**src/rtl/vco_meas_sequencer.sv**
```systemverilog
// Ring-VCO measurement sequencer: releases one VCO at a time, waits a settle time, then counts its
// synchronized rising edges over a gate window. Optional macro VCO_MEAS_CONT_EN adds the cont input.
module vco_meas_sequencer #(
    parameter int CNT_W      = 16,
    parameter int GATE_W     = 16,
    parameter int SETTLE_CYC = 64
) (
    input  logic              clk,
    input  logic              rst,
    input  logic              start,
`ifdef VCO_MEAS_CONT_EN
    input  logic              cont,
`endif
    input  logic [1:0]        mode,
    input  logic [GATE_W-1:0] gate_len,
    input  logic              vco1_in,
    input  logic              vco2_in,
    output logic              vco1_rst,
    output logic              vco2_rst,
    output logic              busy,
    output logic              done,
    output logic [CNT_W-1:0]  result,
    output logic              result_sel,
    output logic              overflow
);

    localparam int SET_W = $clog2(SETTLE_CYC + 1);
    localparam int TMR_W = (GATE_W > SET_W) ? GATE_W : SET_W;
    localparam logic [TMR_W-1:0] SETTLE_LOAD = TMR_W'(SETTLE_CYC - 1);
    localparam logic [1:0] MODE_VCO2 = 2'd1;
    localparam logic [1:0] MODE_PAIR = 2'd2;

    typedef enum logic [1:0] {IDLE, SETTLE, GATE, REPORT} state_t;

    state_t            state, state_nxt;
    logic [1:0]        mode_q;
    logic [GATE_W-1:0] gate_q;
    logic              sel;
    logic [TMR_W-1:0]  tmr;
    logic [CNT_W-1:0]  count, count_nxt;
    logic              ovf, ovf_nxt;
    logic [2:0]        v1_sync, v2_sync;
    logic              edge_det;
    logic              running;
    logic              rearm_go;
`ifdef VCO_MEAS_CONT_EN
    logic              rearm;
    assign rearm_go = cont && rearm;
`else
    assign rearm_go = 1'b0;
`endif

    // Bits [1:0] are the synchronizer, bit 2 holds the previous synchronized level for edge detection.
    assign edge_det = sel ? (v2_sync[1] & ~v2_sync[2]) : (v1_sync[1] & ~v1_sync[2]);

    // NOTE: every signal written here gets a default first, so no path can infer a latch.
    always_comb begin
        state_nxt = state;
        count_nxt = count;
        ovf_nxt   = ovf;
        case (state)
            IDLE: begin
                if (start || rearm_go) state_nxt = SETTLE;
            end
            SETTLE: begin
                count_nxt = '0;
                ovf_nxt   = 1'b0;
                if (tmr == '0) state_nxt = (gate_q == '0) ? REPORT : GATE;
            end
            GATE: begin
                if (edge_det) begin
                    if (&count) ovf_nxt = 1'b1;
                    else        count_nxt = count + CNT_W'(1);
                end
                if (tmr == '0) state_nxt = REPORT;
            end
            REPORT: begin
                state_nxt = (mode_q == MODE_PAIR && !sel) ? SETTLE : IDLE;
            end
            default: state_nxt = IDLE;
        endcase
    end

    assign running  = (state == SETTLE) || (state == GATE);
    assign busy     = (state != IDLE);
    assign done     = (state == REPORT);
    // Only the selected VCO is ever released, so both can never run together.
    assign vco1_rst = !(running && !sel);
    assign vco2_rst = !(running && sel);

    // NOTE: sequential state uses non-blocking assignments and a synchronous reset that clears
    // every register, including the synchronizer flops and the reported result.
    always_ff @(posedge clk) begin
        if (rst) begin
            state      <= IDLE;
            v1_sync    <= '0;
            v2_sync    <= '0;
            mode_q     <= '0;
            gate_q     <= '0;
            sel        <= 1'b0;
            tmr        <= '0;
            count      <= '0;
            ovf        <= 1'b0;
            result     <= '0;
            result_sel <= 1'b0;
            overflow   <= 1'b0;
`ifdef VCO_MEAS_CONT_EN
            rearm      <= 1'b0;
`endif
        end else begin
            state   <= state_nxt;
            v1_sync <= {v1_sync[1:0], vco1_in};
            v2_sync <= {v2_sync[1:0], vco2_in};
            count   <= count_nxt;
            ovf     <= ovf_nxt;
            case (state)
                IDLE: begin
                    if (start) begin
                        mode_q <= mode;
                        gate_q <= gate_len;
                        sel    <= (mode == MODE_VCO2);
                        tmr    <= SETTLE_LOAD;
                    end else if (rearm_go) begin
                        sel <= (mode_q == MODE_VCO2);
                        tmr <= SETTLE_LOAD;
                    end
`ifdef VCO_MEAS_CONT_EN
                    rearm <= 1'b0;
`endif
                end
                SETTLE: begin
                    tmr <= (tmr == '0) ? TMR_W'(gate_q) - TMR_W'(1) : tmr - TMR_W'(1);
                end
                GATE: begin
                    tmr <= tmr - TMR_W'(1);
                end
                REPORT: begin
                    if (state_nxt == SETTLE) begin
                        sel <= 1'b1;
                        tmr <= SETTLE_LOAD;
                    end
`ifdef VCO_MEAS_CONT_EN
                    else begin
                        rearm <= 1'b1;
                    end
`endif
                end
                default: ;
            endcase
            // Result is loaded on entry to REPORT so it is already valid while done is high.
            if (state_nxt == REPORT) begin
                result     <= count_nxt;
                overflow   <= ovf_nxt;
                result_sel <= sel;
            end
        end
    end

endmodule
```
**config.mk**
```make
export PLATFORM = ihp-sg13g2
export DESIGN_NAME = vco_meas_sequencer
export DESIGN_NICKNAME = d
export VERILOG_FILES = /design/src/rtl/vco_meas_sequencer.sv
export SDC_FILE = /design/constraint.sdc
export NUM_CORES = 1
export LEC_CHECK = 0
export BUFFER_PORTS_ARGS = -buffer_cell sg13g2_buf_2
export CORE_ASPECT_RATIO = 1.75
export CORE_UTILIZATION = 60
export DETAILED_ROUTE_END_ITERATION = 8
export PLACE_DENSITY = 0.85
export SYNTH_ARGS = -nofsm -noshare
export SYNTH_HDL_FRONTEND = slang
export SYNTH_SLANG_ARGS = --single-unit
```
**constraint.sdc**
```tcl
create_clock -name clk -period 2.35 [get_ports clk]
set_clock_uncertainty 0.1 [all_clocks]
set_input_delay 0.47 -clock clk [delete_from_list [all_inputs] [get_ports clk]]
set_output_delay 0.47 -clock clk [all_outputs]
set_load 0.1 [all_outputs]
```
==> results.json, run 1 <==
{
  "clkTransAtPathRegs_ns": 0.03,
  "grt_start_max_net_pins": 17,
  "metal2_length_mm": 8.76,
  "peakVddDrop_mv": 3.08,
  "first_iter_violations": 279,
  "area_delta_synth_final_pct": 19.2,
  "cp_data_arrival_time_ns": 1.39,
  "gp_congestion": 0.471,
  "cts_buffers": 17,
  "antenna_left": 0,
  "finalCritPeriodShare": 0.835,
  "seq_area_frac_synth": 0.486,
  "antenna_cells": 0,
  "grt_overflow_total": 0,
  "final_area_um2": 9370,
  "final_cell_mix": "dfrbpq_1, tiehi, nand2_1",
  "final_max_slew_viol_count": 0,
  "p_leak_uw": 0.262,
  "crit_type": "reg2out",
  "io_buffers": 44,
  "cts_hold_buf": 0,
  "cts_tree": "done",
  "period_needed_ns": 1.96,
  "drive_above_1_share": 0.121,
  "relSlewSlack": 0.833,
  "hpwl_mm": 11.5,
  "taps": 0,
  "initial_utilization": 0.621,
  "status": "finished, violations left",
  "finalSetupViolCount": 0,
  "violations": "fanout limit",
  "viasPerCell": 6.26,
  "syn-cell-area_um2": 7860,
  "cp-end-kind": "output port",
  "r2r_slack_ns": 0.40,
  "avgSynthCellArea_um2": 16.2,
  "antenna_found_initial": 0,
  "cts_resized": 0,
  "drv_cap": 0,
  "dr_wl_metal3_mm": 4.63,
  "core_area_um2": 12700,
  "wl_mm": 14.7,
  "fp.dieH_um": 186,
  "seq_area_um2": 3820,
  "top_layer_used": "Metal5",
  "p_per_area_nw_per_um2": 397,
  "crit_fanout": 7,
  "finalHoldViolCount": 0,
  "rows": 39,
  "worst_pin_slew_ns": 0.418,
  "grt_pass1_wl_mm": 23.5,
  "syn_inst": 485,
  "cts_num_sinks": 78,
  "required_ns": 1.78,
  "grt_pass1_vias": 3631,
  "root_buffer": "buf_8",
  "yosys.cell_types.count": 37,
  "rsz0062_at_grt": "no",
  "hold_path.class": "reg2reg",
  "route.metal4.wl_mm": 1.27,
  "cts_setup_buffers": 0,
  "yosys_warnings": 1,
  "htreeDepth": 4,
  "ios": 45,
  "tns_ns": 0,
  "dpl_cell_area_um2": 8610,
  "final.fill_count": 574,
  "cts_buffer_depth": 2,
  "clock_latency_ns": 0.30,
  "die-area_um2": 22700,
  "die_w_um": 122,
  "drv_fanout": 1,
  "setup_slack_ns": 0.387,
  "dpl_worst_slack_ns": 0.453,
  "detail_route.drc_violations": 0,
  "wl_per_cell_um": 23.8,
  "grtUsageTotal": 0.0937,
  "multi_input_area_um2": 3550,
  "cp-start-kind": "register",
  "fin_nets": 641,
  "first_pass_iters": 4,
  "hold_ws_ns": 0.161,
  "fmax_mhz": 509,
  "vias": 3867,
  "ys_ff_latch": 78
}
-- layer usage --
metal | track usage | vias up
Metal1 | - | 1941
Metal2 | 0.286 | 1712
Metal3 | 0.104 | 210
Metal4 | 0.00447 | 4
Metal5 | 0 | -
-- final cells by class --
type / instances / share of cell area
clock buffer: 17 / 0.0800
clock inverter: 2 / 0.00116
inverter: 12 / 0.00697
multi-input combinational: 359 / 0.379
sequential: 78 / 0.408
tie: 78 / 0.0604
timing repair buffer: 72 / 0.0643
-- critical path: stages, from the launching register on --
cell      delay (ns)
dfrbpq_1        0.21
buf_1           0.15
nand2b_1        0.23
nand2_1         0.20
nand2_1         0.10
buf_2           0.21
-- Yosys cell counts, drive strengths merged --
master   n  share of area
a21o     5         0.0081
a21oi   59          0.069
a221oi   6          0.011
a22oi   10          0.014
and2     8         0.0092
and3     8          0.013
and4     3         0.0055
buf     35          0.053
dfrbpq  78           0.49
inv     12         0.0083
mux2    14          0.032
nand2   73          0.068
nand2b  14          0.017
nand3   10          0.012
nand3b   2         0.0032
nand4    5         0.0069
nor2    28          0.026
nor2b   25          0.029
nor3    19          0.024
nor4    19          0.037
o21ai   34          0.039
or2      3         0.0035
or3      4         0.0065
or4      2         0.0037
tiehi    1        0.00092
xnor2    4         0.0074
xor2     4         0.0074
-- cells by family after synthesis --
| family | count (synthesis) | synth area share |
|---|---|---|
| and+or+nand+nor | 223 | 0.264 |
| other | 1 | 0.000923 |
| xor gates and xnor gates | 8 | 0.0148 |
| AOI/OAI and AO/OA | 114 | 0.141 |
| buffers and inverters | 47 | 0.0611 |
| muxes | 14 | 0.0323 |
| DFF | 78 | 0.486 |
-- stage by stage --
step                instances  utilization  power [uW]
finish                    618        0.740        3720
global route              618        0.740        3830
CTS                       618        0.740        3730
detailed placement        599        0.680        2280
global placement          599        0.680        2270
floorplan                 562            -        2200
-- power breakdown --
| group | internal, uW | switching [uW] | total (uW) |
|---|---|---|---|
| Clock | 1020 | 424 | 1440 |
| Combinational | 123 | 245 | 368 |
| Sequential | 1870 | 39.0 | 1910 |
-- flip-flops by register name, summed over array words and instances (netlist names), 2 cells and up --
signal	flops
count	16
gate_q	16
result	16
tmr	16
v1_sync	3
v2_sync	3
mode_q	2
state	2
-- worst paths after layout --
check	startpoint	endpoint	depth (start not counted)
min reg2reg	v1_sync[0]	v1_sync[1]	1
max reg2reg	gate_q[0]	result[7]	6
max	state[0]	vco2_rst	5
min	v1_sync[0]	v1_sync[1]	1
(Power assumes the default switching activity.)
==> inputs of run 2 (changes only) <==
--- a/config.mk
+++ b/config.mk
@@ -5,11 +5,12 @@
 export SDC_FILE = /design/constraint.sdc
 export NUM_CORES = 1
 export LEC_CHECK = 0
+export ABC_AREA = 1
 export BUFFER_PORTS_ARGS = -buffer_cell sg13g2_buf_2
 export CORE_ASPECT_RATIO = 1.75
-export CORE_UTILIZATION = 60
+export CORE_UTILIZATION = 54
 export DETAILED_ROUTE_END_ITERATION = 8
-export PLACE_DENSITY = 0.85
+export PLACE_DENSITY = 0.81
 export SYNTH_ARGS = -nofsm -noshare
 export SYNTH_HDL_FRONTEND = slang
 export SYNTH_SLANG_ARGS = --single-unit
==> constraint.sdc (replaced) <==
create_clock -name clk -period 1.6 [get_ports clk]
set_clock_uncertainty 0.1 [all_clocks]
set_input_delay 0.32 -clock clk [delete_from_list [all_inputs] [get_ports clk]]
set_output_delay 0.32 -clock clk [all_outputs]
set_load 0.1 [all_outputs]
==> run 2 against run 1 <==
The flow finishes with violations (fanout limit, setup timing); non-clock buffer count grew 121; combinational power rose by 140%; sequential power rose by 48%; sequential share of layout area decreased by 5.7 points; highest routed layer unchanged; cell area is 17% higher; via count is 17% higher.
==> results.json, run 2 <==
{
  "status": "finished, violations left",
  "antenna_cells": 0,
  "detail_route.drc_violations": 0,
  "die_w_um": 127,
  "antenna_found_initial": 0,
  "avgSynthCellArea_um2": 14.4,
  "fp.dieH_um": 195,
  "root_buffer": "buf_8",
  "hold_path.class": "in2reg",
  "worst_pin_slew_ns": 0.225,
  "final_common_cell": "buf_1",
  "first_pass_iters": 5,
  "setup_slack_ns": -0.403,
  "finalSetupViolCount": 40,
  "finalHoldViolCount": 0,
  "vias": 4524,
  "yosys_warnings": 1,
  "syn-cell-area_um2": 7940,
  "grt_pass1_vias": 4133,
  "fin_nets": 836,
  "htreeDepth": 4,
  "cp_slowest_cell": "dfrbpq_2",
  "grt_start_max_net_pins": 17,
  "finalNonFillerCells": 826,
  "cts_tree": "done",
  "cts_buffer_depth": 2,
  "wl_mm": 17.6,
  "drv_fanout": 1,
  "grt_pass1_wl_mm": 26.8,
  "power_frac_clock": 0.378,
  "finalCritPeriodShare": 1.25,
  "violations": "fanout limit, setup timing",
  "cts_num_sinks": 78,
  "p_per_area_nw_per_um2": 546,
  "syn_inst": 550,
  "die-area_um2": 24800,
  "synth.largest_area_cell": "dfrbpq_1",
  "required_ns": 1.68,
  "peakVddDrop_mv": 5.41,
  "ios": 45,
  "cp-start-kind": "register",
  "period_needed_ns": 2.00,
  "first_iter_violations": 474,
  "rows": 42,
  "area_delta_synth_final_pct": 37.7,
  "cp-end-kind": "register",
  "ys.flop_type": "dfrbpq_1",
  "ys_ff_latch": 78,
  "clkTransAtPathRegs_ns": 0.03,
  "wl_per_cell_um": 21.3,
  "antenna_left": 0,
  "hpwl_mm": 12.6,
  "gp_congestion": 0.484,
  "fmax_mhz": 499,
  "cts_hold_buf": 0,
  "switching_power_uw": 1250,
  "final_max_slew_viol_count": 0,
  "seq_area_frac_synth": 0.481,
  "relSlewSlack": 0.910,
  "post-synth-top-count-cell": "nand2_1",
  "critical-path-max-stage-delay_ns": 0.18,
  "power_uw": 5970,
  "viasPerCell": 5.48,
  "grt_overflow_total": 0,
  "core_area_um2": 14500,
  "final_cell_mix": "buf_1, tiehi, nand2_1",
  "crit_chain": "nor2_2 > nand2_2 > nor2_2 > nand2b_2 > nor2_2 > nand2_2 > nor2_2 > nand3_1 > nor3_2 > nand3_1 > buf_4 > nor3_2 > buf_8 > inv_8 > nand2_2 > nand2_2 > buf_8 > nand2b_2 > nor2b_2",
  "crit_type": "reg2reg",
  "tns_ns": -11.21,
  "yosys.cell_types.count": 31,
  "initial_utilization": 0.548,
  "cts_buffers": 17,
  "rsz0062_at_grt": "yes",
  "synth_area_leaders": "dfrbpq_1, nand2_1, a21oi_1, nor2_1, inv_1",
  "power_frac_seq": 0.475,
  "cp_data_arrival_time_ns": 2.08,
  "hold_ws_ns": 0.0746,
  "grtUsageTotal": 0.0977,
  "p_int_uw": 4720,
  "pwr-share-comb": 0.147,
  "dp.cells": 756,
  "taps": 0,
  "synth_top_cell_area_share": 0.481,
  "synth.top_cells.by_count": "nand2_1, dfrbpq_1, inv_1, a21oi_1, nor2_1",
  "drv_cap": 0,
  "drive_above_1_share": 0.217,
  "p_leak_uw": 0.302,
  "sw_frac_of_total": 0.210,
  "clock_latency_ns": 0.30,
  "io_buffers": 44,
  "crit_fanout": 8
}
-- run 2: changes by cell type after synthesis, sizes merged, moves of 7 or more --
cell,change
nand3,+27
nor2,+31
and2,-7
buf,-9
inv,+60
and3,-8
nand2b,+9
mux2,-14
nor4,-16
nand2,+16
-- run 2: kinds of logic after synthesis --
group,Yosys count,share of synthesized area
and+or+nand+nor,265,0.294
AOI/OAI and AO/OA,104,0.126
buffers and inverters,98,0.0907
DFF,78,0.481
xor gates and xnor gates,4,0.00731
other,1,0.000914
-- run 2: final cells by class --
| cell class | count | area (um2) |
|---|---|---|
| sequential | 78 | 3830 |
| multi-input combinational | 373 | 3600 |
| fill | 619 | 3540 |
| timing repair buffer | 193 | 1670 |
| clock buffer | 30 | 844 |
| tie | 78 | 566 |
| inverter | 72 | 417 |
| clock inverter | 2 | 10.9 |
-- run 2: per-stage QoR --
stage                     setup slack (ns)  cell area (um2)   util
after detailed placement            -0.423             9470  0.654
after floorplan                     -0.398             8520      -
after global routing                -0.574            10900  0.756
after global placement              -0.318             9470  0.654
final                               -0.403            10900  0.756
after CTS                           -0.322            10600  0.732
-- run 2: power by group through the flow --
stage	clock network, uW	registers [uW]	logic (uW)
floorplan	0	2930	451
global placement	0	2850	717
detailed placement	0	2850	736
CTS	2280	2830	799
global route	2370	2840	957
finish	2250	2830	881
-- run 2: critical path, delay by kind of cell, from the launching register on --
| kind | cells | cell delay, ns |
|---|---|---|
| buf+inv | 4 | 0.37 |
| flops | 1 | 0.18 |
| simple gates | 15 | 1.22 |
-- run 2: per-layer routing --
layer   wire length, um  share of wire  vias up  GRT usage
Metal1                -              -     2312          -
Metal2            10500           0.60     1918      0.307
Metal4             2090           0.12        2    0.00893
Metal5                6        0.00034        -          0
Metal3             5010           0.28      292     0.0992
-- run 2: what timing repair did --
item                       in CTS  in global routing
setup buffers                  26                 19
gates resized for setup        17                 55
setup endpoints to repair      41                 51
pin swaps                       7                 26
-- run 2: worst paths after layout --
path               from    endpoint  slack (ns)  cells past startpoint
max              tmr[0]   result[6]       -0.40                     19
min             vco1_in  v1_sync[0]        0.07                      2
max reg2reg      tmr[0]   result[6]       -0.40                     19
min reg2reg  v2_sync[0]  v2_sync[1]        0.16                      1
==> inputs of run 3 (changes only) <==
--- a/config.mk
+++ b/config.mk
@@ -10,7 +10,7 @@
 export CORE_ASPECT_RATIO = 1.75
 export CORE_UTILIZATION = 54
 export DETAILED_ROUTE_END_ITERATION = 8
-export PLACE_DENSITY = 0.81
+export PLACE_DENSITY = 0.86
 export SYNTH_ARGS = -nofsm -noshare
 export SYNTH_HDL_FRONTEND = slang
 export SYNTH_SLANG_ARGS = --single-unit
==> constraint.sdc (replaced) <==
create_clock -name clk -period 1.6 [get_ports clk]
set_clock_uncertainty 0.1 [all_clocks]
set_input_delay 0.16 -clock clk [delete_from_list [all_inputs] [get_ports clk]]
set_output_delay 0.16 -clock clk [all_outputs]
set_load 0.1 [all_outputs]
==> run 3 against run 2 <==
The run still ends with fanout limit, setup timing unresolved; global-route usage rose by 0.93 points; largest cell class unchanged; non-clock buffer count rose by 27; final cell count rose by 3.3%; register-to-register slack got worse by 0.23 ns; combinational power rose by 7.0%; sequential power barely moved; sequential share of layout area fell by 1.4 points; cell area rose by 4.1%; hold slack got worse by 0.051 ns; first-iteration DRC count fell by 4.9%.
==> results.json, run 3 (synthesis results as in run 2) <==
{
  "p_int_uw": 4750,
  "final_cell_mix": "buf_1, tiehi, nand2_1",
  "hold_ws_ns": 0.0234,
  "dr_wl_metal3_mm": 5.77,
  "period_needed_ns": 2.23,
  "route.metal4.wl_mm": 3.08,
  "cp-end-kind": "register",
  "grt_pass1_wl_mm": 29.8,
  "fin_nets": 863,
  "rsz0062_at_grt": "yes",
  "peakVddDrop_mv": 5.66,
  "grt_start_max_net_pins": 17,
  "wl_per_cell_um": 23.5,
  "worst_pin_slew_ns": 0.249,
  "core_area_um2": 14500,
  "switching_power_uw": 1300,
  "initial_utilization": 0.548,
  "clock_latency_ns": 0.30,
  "final.fill_count": 533,
  "cts_buffers": 17,
  "drive_above_1_share": 0.210,
  "sw_frac_of_total": 0.214,
  "grt_pass1_vias": 4498,
  "relSlewSlack": 0.901,
  "p_per_area_nw_per_um2": 531,
  "power_frac_clock": 0.375,
  "p_leak_uw": 0.293,
  "htreeDepth": 4,
  "area_delta_synth_final_pct": 43.3,
  "taps": 0,
  "final_max_slew_viol_count": 0,
  "status": "finished, violations left",
  "pwr-share-comb": 0.156,
  "cts_buffer_depth": 2,
  "crit_fanout": 8,
  "cts_num_sinks": 78,
  "root_buffer": "buf_8",
  "hold_path.class": "in2reg",
  "wl_mm": 20.0,
  "die-area_um2": 24800,
  "antenna_left": 0,
  "finalCritPeriodShare": 1.40,
  "cp-start-kind": "register",
  "ios": 45,
  "top_layer_used": "Metal5",
  "grt_overflow_total": 0,
  "drv_fanout": 1,
  "grtUsageTotal": 0.107,
  "dpl_worst_slack_ns": -0.384,
  "finalSetupViolCount": 43,
  "drv_cap": 0,
  "first_iter_violations": 451,
  "die_w_um": 127,
  "fp.dieH_um": 195,
  "fmax_mhz": 447,
  "cts_tree": "done",
  "detail_route.drc_violations": 0,
  "violations": "fanout limit, setup timing",
  "required_ns": 1.66,
  "crit_type": "reg2reg",
  "vias": 4852,
  "gp_congestion": 0.500,
  "viasPerCell": 5.69,
  "clkTransAtPathRegs_ns": 0.03,
  "io_buffers": 44,
  "cp_data_arrival_time_ns": 2.30,
  "antenna_found_initial": 0,
  "antenna_cells": 0,
  "metal2_length_mm": 11.2,
  "final_util": 0.786,
  "hpwl_mm": 12.4,
  "power_frac_seq": 0.469,
  "rows": 42,
  "final_common_cell": "buf_1",
  "first_pass_iters": 5,
  "setup_slack_ns": -0.635,
  "finalHoldViolCount": 0
}
## run 3: timing repair
item,CTS,global route
setup buffers,39,16
gates resized for setup,36,41
hold buffers,19,0
setup endpoints to repair,42,53
hold endpoints to repair,20,0
pin swaps,10,23
## run 3: through the flow
stage	setup TNS, ns	std cells	area, um2	total power [uW]
floorplan	-7.64	627	8510	3380
global placement	-9.09	766	9570	3580
detailed placement	-11.22	766	9570	3600
CTS	-9.82	842	11100	5960
global route	-26.14	853	11400	6230
finish	-20.91	853	11400	6050
## run 3: worst max-delay path, cell delays in order, from the launching register on
cell	delay, ns
dfrbpq_2	0.18
nor2_2	0.07
nand2_2	0.07
nor2_2	0.09
nand2b_2	0.07
nor2_2	0.10
nand2_2	0.08
nor2_2	0.12
nand3_1	0.16
nor3_2	0.16
nand3_1	0.14
buf_4	0.13
nor3_2	0.10
buf_8	0.11
buf_2	0.08
buf_8	0.08
buf_2	0.08
a22oi_1	0.10
a21oi_1	0.09
## run 3: per-layer routing
metal,track usage,vias up
Metal1,-,2362
Metal4,0.0188,2
Metal5,0,-
Metal2,0.325,2102
Metal3,0.111,386
## run 3: cell type report
class,count,area (um2),area share
multi-input cells,373,3620,0.318
flip-flops and latches,78,3830,0.336
repair buffers,220,2080,0.183
clock inverters,2,10.9,0.000956
tie cells,78,566,0.0497
inverters,72,426,0.0375
clock buffers,30,844,0.0741
## run 3: power groups by stage
stage          clock, uW  combinational, uW  sequential [uW]
6_report            2270                943             2830
5_1_grt             2370               1020             2840
3_5_place_dp           0                750             2850
4_1_cts             2260                863             2830
2_1_floorplan          0                450             2930
3_3_place_gp           0                728             2850
## run 3: path summary, 6_finish.rpt
check	startpoint	cells after the start	slack, ns	to
worst min-delay path	gate_len[15]	3	0.02	gate_q[15]
worst max-delay path	tmr[1]	18	-0.63	tmr[11]
worst min register to register	v2_sync[0]	1	0.16	v2_sync[1]
worst max register to register	tmr[1]	18	-0.63	tmr[11]
